$ cat src/rtl/moisture_sensor_frontend.sv
// -----------------------------------------------------------------------------
// moisture_sensor_frontend
//
// Producer end of the 4-bit soil-moisture bus read by the irrigation
// controller. Every SAMPLE_PERIOD clocks (while enabled) it runs one serial
// conversion of an external ADC (cs_n / sclk / miso, MSB first). It averages
// 2^AVG_LOG2 conversions and publishes the top four bits of the mean as the
// moisture code, together with a one-cycle valid strobe. Until the first full
// average exists the code is held at 4'hF ("wet"), so the pump never starts on
// reset garbage.
//
// Conversion sequence (one pass through the FSM):
//   IDLE  -> START  cs_n low, sclk low, CLK_DIV cycles
//         -> SHIFT  ADC_BITS sclk periods, miso captured on each 0->1 edge
//         -> STOP   cs_n high, sclk low, CLK_DIV cycles
//         -> ACCUM  one cycle: fold the sample into the running sum
//   Total 2*CLK_DIV*(ADC_BITS+1)+1 cycles; cs_n low 2*CLK_DIV*ADC_BITS+CLK_DIV.
//
// Parameters:
//   CLK_DIV        clk cycles per sclk half-period (>= 1)
//   ADC_BITS       bits per ADC conversion (>= 4)
//   AVG_LOG2       log2 of conversions averaged per code (0..4)
//   SAMPLE_PERIOD  clk cycles between conversion starts;
//                  must be >= 2*CLK_DIV*(ADC_BITS+1)+2
//
// Ports:
//   clk           in   system clock
//   reset         in   asynchronous, active-low reset
//   enable        in   1 = run periodic conversions
//   adc_miso      in   serial data from the ADC (synchronous to clk)
//   adc_cs_n      out  ADC chip select, active low
//   adc_sclk      out  ADC serial clock, idles low
//   sensor[3:0]   out  averaged moisture code, held between updates
//   sensor_valid  out  one-cycle pulse in the cycle sensor takes a new value
//   busy          out  high from START through ACCUM
// -----------------------------------------------------------------------------
module moisture_sensor_frontend #(
    parameter int CLK_DIV       = 4,
    parameter int ADC_BITS      = 8,
    parameter int AVG_LOG2      = 2,
    parameter int SAMPLE_PERIOD = 1000
) (
    input  logic       clk,
    input  logic       reset,
    input  logic       enable,
    input  logic       adc_miso,
    output logic       adc_cs_n,
    output logic       adc_sclk,
    output logic [3:0] sensor,
    output logic       sensor_valid,
    output logic       busy
);

    // ------------------------------------------------------------------------
    // Derived widths and terminal counts
    // ------------------------------------------------------------------------
    localparam int ACC_W       = ADC_BITS + AVG_LOG2;         // sum of all samples fits
    localparam int CNT_W       = AVG_LOG2 + 1;                // never zero width
    localparam int DIV_W       = $clog2(CLK_DIV + 1);
    localparam int BIT_W       = $clog2(ADC_BITS);
    localparam int PER_W       = $clog2(SAMPLE_PERIOD + 1);
    localparam int NUM_SAMPLES = 1 << AVG_LOG2;

    localparam logic [DIV_W-1:0] DIV_LAST = DIV_W'(CLK_DIV - 1);
    localparam logic [BIT_W-1:0] BIT_LAST = BIT_W'(ADC_BITS - 1);
    localparam logic [CNT_W-1:0] CNT_LAST = CNT_W'(NUM_SAMPLES - 1);
    localparam logic [PER_W-1:0] PER_LAST = PER_W'(SAMPLE_PERIOD - 1);

    // ------------------------------------------------------------------------
    // FSM state encoding
    // ------------------------------------------------------------------------
    localparam logic [2:0] ST_IDLE  = 3'd0;
    localparam logic [2:0] ST_START = 3'd1;
    localparam logic [2:0] ST_SHIFT = 3'd2;
    localparam logic [2:0] ST_STOP  = 3'd3;
    localparam logic [2:0] ST_ACCUM = 3'd4;

    logic [2:0]          state;
    logic [2:0]          state_next;
    logic [PER_W-1:0]    period_cnt;
    logic [DIV_W-1:0]    div_cnt;
    logic [BIT_W-1:0]    bit_cnt;
    logic [ADC_BITS-1:0] shift_reg;
    logic [ACC_W-1:0]    acc;
    logic [ACC_W-1:0]    acc_sum;
    logic [CNT_W-1:0]    sample_cnt;

    logic start_req;
    logic div_done;
    logic sclk_rise;
    logic sclk_fall;
    logic bit_last;
    logic avg_done;

    // ------------------------------------------------------------------------
    // Period counter: parked at 0 while disabled, so a (re-)enable starts a
    // conversion on the very next cycle.
    // ------------------------------------------------------------------------
    // NOTE: sequential state is always assigned with <= so every flop samples
    // the pre-edge value of every other flop, independent of block order.
    always_ff @(posedge clk or negedge reset) begin
        if (!reset) begin
            period_cnt <= '0;
        end else if (!enable || period_cnt == PER_LAST) begin
            period_cnt <= '0;
        end else begin
            period_cnt <= period_cnt + PER_W'(1);
        end
    end

    // A tick that lands while a conversion is still running is simply lost;
    // it is never remembered for later.
    assign start_req = enable && (period_cnt == '0) && (state == ST_IDLE);

    // ------------------------------------------------------------------------
    // Phase timing helpers
    // ------------------------------------------------------------------------
    assign div_done  = (div_cnt == DIV_LAST);
    assign sclk_rise = (state == ST_SHIFT) && div_done && !adc_sclk;
    assign sclk_fall = (state == ST_SHIFT) && div_done &&  adc_sclk;
    assign bit_last  = (bit_cnt == BIT_LAST);
    assign avg_done  = (sample_cnt == CNT_LAST);
    assign acc_sum   = acc + ACC_W'(shift_reg);

    // ------------------------------------------------------------------------
    // Next-state logic
    // ------------------------------------------------------------------------
    // NOTE: state_next gets a default before the case so no path leaves it
    // unassigned; that keeps this block purely combinational (no latch).
    always_comb begin
        state_next = state;
        case (state)
            ST_IDLE:  if (start_req)             state_next = ST_START;
            ST_START: if (div_done)              state_next = ST_SHIFT;
            ST_SHIFT: if (sclk_fall && bit_last) state_next = ST_STOP;
            ST_STOP:  if (div_done)              state_next = ST_ACCUM;
            ST_ACCUM:                            state_next = ST_IDLE;
            default:                             state_next = ST_IDLE;
        endcase
    end

    always_ff @(posedge clk or negedge reset) begin
        if (!reset) begin
            state <= ST_IDLE;
        end else begin
            state <= state_next;
        end
    end

    assign busy = (state != ST_IDLE);

    // ------------------------------------------------------------------------
    // Half-period divider. Restarts on every state change so each timed phase
    // (START, each sclk half, STOP) lasts exactly CLK_DIV cycles.
    // ------------------------------------------------------------------------
    always_ff @(posedge clk or negedge reset) begin
        if (!reset) begin
            div_cnt <= '0;
        end else if (state_next != state || div_done) begin
            div_cnt <= '0;
        end else if (state == ST_START || state == ST_SHIFT || state == ST_STOP) begin
            div_cnt <= div_cnt + DIV_W'(1);
        end
    end

    // ------------------------------------------------------------------------
    // Serial clock, bit counter and capture shift register.
    // miso is sampled on the same clk edge that drives sclk 0->1, giving the
    // ADC a full low half-period to present each bit.
    // ------------------------------------------------------------------------
    always_ff @(posedge clk or negedge reset) begin
        if (!reset) begin
            adc_sclk  <= 1'b0;
            bit_cnt   <= '0;
            shift_reg <= '0;
        end else begin
            if (state == ST_START) begin
                bit_cnt <= '0;
            end
            if (sclk_rise) begin
                adc_sclk  <= 1'b1;
                shift_reg <= {shift_reg[ADC_BITS-2:0], adc_miso};
            end
            if (sclk_fall) begin
                adc_sclk <= 1'b0;
                if (!bit_last) begin
                    bit_cnt <= bit_cnt + BIT_W'(1);
                end
            end
        end
    end

    // ------------------------------------------------------------------------
    // Chip select, registered from the next state so the pin is glitch-free
    // and goes high asynchronously on reset.
    // ------------------------------------------------------------------------
    always_ff @(posedge clk or negedge reset) begin
        if (!reset) begin
            adc_cs_n <= 1'b1;
        end else begin
            adc_cs_n <= !(state_next == ST_START || state_next == ST_SHIFT);
        end
    end

    // ------------------------------------------------------------------------
    // Accumulator and published code. The code is the top four bits of the
    // sum, i.e. the mean truncated to its top four bits. Partial sums survive
    // an enable drop and are only discarded by reset.
    // ------------------------------------------------------------------------
    always_ff @(posedge clk or negedge reset) begin
        if (!reset) begin
            acc          <= '0;
            sample_cnt   <= '0;
            sensor       <= 4'hF;
            sensor_valid <= 1'b0;
        end else begin
            sensor_valid <= 1'b0;
            if (state == ST_ACCUM) begin
                if (avg_done) begin
                    sensor       <= acc_sum[ACC_W-1 -: 4];
                    sensor_valid <= 1'b1;
                    acc          <= '0;
                    sample_cnt   <= '0;
                end else begin
                    acc        <= acc_sum;
                    sample_cnt <= sample_cnt + CNT_W'(1);
                end
            end
        end
    end

endmodule

$ cat config.mk
export PLATFORM = ihp-sg13g2
export DESIGN_NAME = moisture_sensor_frontend
export DESIGN_NICKNAME = d
export VERILOG_FILES = /design/src/rtl/moisture_sensor_frontend.sv
export SDC_FILE = /design/constraint.sdc
export NUM_CORES = 1
export LEC_CHECK = 0
export ABC_AREA = 1
export BUFFER_PORTS_ARGS = -buffer_cell sg13g2_buf_2
export CORE_ASPECT_RATIO = 0.7
export CORE_MARGIN = 20
export CORE_UTILIZATION = 50
export DETAILED_ROUTE_END_ITERATION = 7
export PLACE_DENSITY = 0.72
export SLEW_MARGIN = 20
export SYNTH_ARGS = -nofsm -noshare
export SYNTH_HDL_FRONTEND = slang
export SYNTH_SLANG_ARGS = --single-unit
$ cat constraint.sdc
create_clock -name clk -period 1.2 [get_ports clk]
set_clock_uncertainty 0.1 [all_clocks]
set_input_delay 0.12 -clock clk [delete_from_list [all_inputs] [get_ports clk]]
set_output_delay 0.12 -clock clk [all_outputs]
set_load 0.01 [all_outputs]
==> flow_summary.toml <==
[worst_setup_path]
reg2reg_from = "acc[0]$_DFFE_PN0P_"
worstPathCellList = "nand2_2 > o21ai_1 > nand2_2 > nand3_1 > nand3_1 > nand2_2 > nand3_1 > nand2_2 > nand3_1 > nand2_1 > nand3_1 > nand2_1"
worst-path-buf-inv = 0
cp_max_fo = 4
endpoint = "acc[9]$_DFFE_PN0P_"
rr_worst_depth = 12
end_kind = "register"
path_depth = 12
cp_common_cell = "nand3_1"
startpoint = "acc[0]$_DFFE_PN0P_"
critPathSlowestCell = "dfrbpq_1"
ff2ff_setup_slack_ns = -0.34
crit_arrival_ns = 1.56
crit_type = "reg -> reg"
r2r_end = "acc[9]$_DFFE_PN0P_"
cp-start-kind = "register"
path_delay_family = "simple AND/OR/NAND/NOR gates"
critPathMaxStageDelay_ns = 0.19
cp_data_required_time_ns = 1.22

[floorplan]
nWellTaps = 0
die_h_um = 117
rows = 19
fp.dieArea_mm2 = 0.0174
start_util_pct = 53.6
ios = 12
die_w_um = 149
core_region_area_mm2 = 0.00783

[cts]
h-tree-depth = 3
numCtsBuffers = 9
cts.sinks = 47
clock_path_buffers = 2
insertion_delay_ns = 0.24
clk_pin_slew_ns = 0.05
cts_tree = "built"
root_buffer = "buf_4"

[timing]
min_period_ns = 1.54
worst_slack_ns = -0.339
maxSlewViolCount = 0
timing.hold.ws_ns = 0.0374
hold_viol = 0
worst-slew-pin-transition_ns = 0.218
tns_ns = -2.37
setup_violations = 15
drv_fanout = 0
finalCritPeriodShare_pct = 128
rsz0062_at_grt = "true"
slew_headroom_pct = 91.3
max_clock_freq_mhz = 650

[placement]
io_buffers = 11
dpl.hpwl_um = 5100
dp.cells = 343
gp_congestion = 0.453

[drt]
wl_metal2_um = 4260
dr.pass1.iters = 4
drt-initial-drc-count = 102
vias = 2077
wl_metal3_um = 3150
routed-wl-metal4_um = 285
drc = 0
ant_nets = 0
wl_per_cell_um = 19.9
wl_um = 7690
viasPerCell = 5.37

[power]
intPower_mw = 2.46
power.leakage_nw = 180
power_frac_comb_pct = 3.2
p_clk_share_pct = 23.4
switching_share_pct = 14.2
p_per_area_mw_per_mm2 = 535
p_switching_mw = 0.409
vdd_ir_drop_max_uv = 5500
seq_power_share_pct = 73.4

[finish]
syn_to_final_growth_pct = 27.8
antenna_cells = 0
final_cells = 387
nFillCells = 410
multiInputGateArea_mm2 = 0.00179
seq_area_mm2 = 0.00232
drive_gt1_share_pct = 21.7
layout.nets = 387

[yosys]
ys_types = 25
synth_area_mm2 = 0.00419
ys.flop_type = "dfrbpq_1"
synth_simple_gate_area_share_pct = 27.9
synth_seq_cells = 47
syn_nets = 278
synth_cells = 274
synthMostInstantiatedCell = "nand2_1"
avgSynthCellArea_um2 = 15.3
yosys.area_share.xor_xnor_pct = 2.08
yosys.area.top_type = "dfrbpq_1"
ys_seq_area_share_pct = 54.9
synth_area_leaders = "dfrbpq_1 (55%), nand2_1 (10%), inv_1 (5.6%)"
synth_comb_area_leader = "simple AND/OR/NAND/NOR gates"
synth_mux_area_share_pct = 2.25
synth_top_area_share_pct = 54.9
synth-compound-area-share_pct = 6.66
ys_warn_count = 1
synthTopCellsByCount = "nand2_1 (58), dfrbpq_1 (47), inv_1 (43), nor2_1 (23), o21ai_1 (17)"

[grt]
grt_pass1_vias = 2147
gr-usage-all-layers_pct = 5.90
grt_busiest_layer = "Metal2"
grt_max_degree = 9
grt_antenna_before_repair = 0
gr-usage-metal3_pct = 9.84
grt_use_metal4_pct = 0.391
grt_overflow_total = 0
use_metal2_pct = 13.8
grt_pass1_wl_um = 11800

[worst_hold_path]
worstHoldPathType = "in -> async"

[outcome]
violations = "setup timing"
outcome = "finished with violations"

[job]
cap_violations = 0
## cells in the final DEF (no fill, tap or decap), types with 2 or more instances in the layout
master	Yosys	final
inv_1	43	39
dlygate4sd3_1	0	2
nor2b_1	7	5
mux2_1	3	3
xor2_1	3	3
inv_2	0	5
dfrbpq_2	0	7
nand2_1	58	47
buf_4	0	10
nand2b_1	6	6
xnor2_1	3	3
nor4_2	0	4
a21oi_1	11	7
dfrbpq_1	47	40
nor3_2	1	4
buf_8	0	3
nor2_2	4	10
nor2_1	23	17
nor2b_2	0	2
buf_2	0	17
or2_1	2	2
mux2_2	2	2
nor3_1	14	11
nand4_1	2	2
a21oi_2	0	4
o21ai_1	17	17
nand2_2	4	15
buf_1	1	81
nand3_1	14	14
## power groups by stage
stage | clock (mW) | combinational, mW | sequential, mW
5_1_grt | 0.749 | 0.101 | 2.10
3_3_place_gp | 0 | 0.0748 | 2.13
2_1_floorplan | 0 | 0.0288 | 2.13
4_1_cts | 0.682 | 0.0798 | 2.10
3_5_place_dp | 0 | 0.0758 | 2.13
6_report | 0.672 | 0.0912 | 2.11
## metal layers
layer | vias up | share of wire, %
Metal1 | 1140 | -
Metal2 | 886 | 55
Metal3 | 51 | 41
Metal4 | 0 | 3.7
Metal5 | - | 0
## logic make-up (layout without fill, tap and decap cells)
kind of cell / after synthesis / count (layout)
AO/OA/AOI/OAI: 30 / 30
XOR/XNOR: 6 / 6
AND/OR/NAND/NOR: 141 / 141
flip-flops: 47 / 47
multiplexers: 5 / 5
buffers and inverters: 45 / 158
## through the flow
| stage | setup slack [ns] | utilization [%] | total power [mW] | cell area [um^2] |
|---|---|---|---|---|
| after CTS | -0.203 | 65.6 | 2.87 | 5130 |
| after global routing | -0.469 | 68.5 | 2.95 | 5360 |
| final | -0.339 | 68.5 | 2.87 | 5360 |
| after detailed placement | -0.201 | 60.9 | 2.21 | 4760 |
| after floorplan | -0.0559 | - | 2.16 | 4210 |
| after global placement | -0.130 | 60.9 | 2.21 | 4760 |
## final cells by class
class / count / share of cell area (%)
sequential: 47 / 43.2
multi-input combinational: 182 / 33.3
timing repair buffer: 99 / 15.4
inverter: 44 / 4.87
clock buffer: 14 / 3.11
clock inverter: 1 / 0.102
## worst min-delay path by stage
stage	to	slack [ns]	startpoint	cells after the start
after floorplan	acc[0]$_DFFE_PN0P_	0.12	reset	0
after global placement	period_cnt[0]$_DFF_PN0_	0.16	period_cnt[0]$_DFF_PN0_	1
after detailed placement	period_cnt[0]$_DFF_PN0_	0.16	period_cnt[0]$_DFF_PN0_	1
after CTS	shift_reg[0]$_DFFE_PN0P_	0.004	adc_miso	2
after global routing	shift_reg[7]$_DFFE_PN0P_	0.03	reset	1
final	shift_reg[7]$_DFFE_PN0P_	0.04	reset	1
## repair_timing
action / in CTS / in global routing
endpoints found under the hold margin: 1 / 1
setup buffers: 21 / 19
hold buffers: 1 / 1
setup endpoints to repair: 19 / 30
pin swaps: 6 / 7
resized for setup: 7 / 36
## worst register-to-register path, stage by stage (launching register included)
cell      delay [ns]
dfrbpq_1        0.19
nand2_2         0.06
o21ai_1         0.16
nand2_2         0.09
nand3_1         0.07
nand3_1         0.14
nand2_2         0.06
nand3_1         0.11
nand2_2         0.07
nand3_1         0.13
nand2_1         0.08
nand3_1         0.11
nand2_1         0.05
Note: power is estimated with default switching activity, not from simulation.
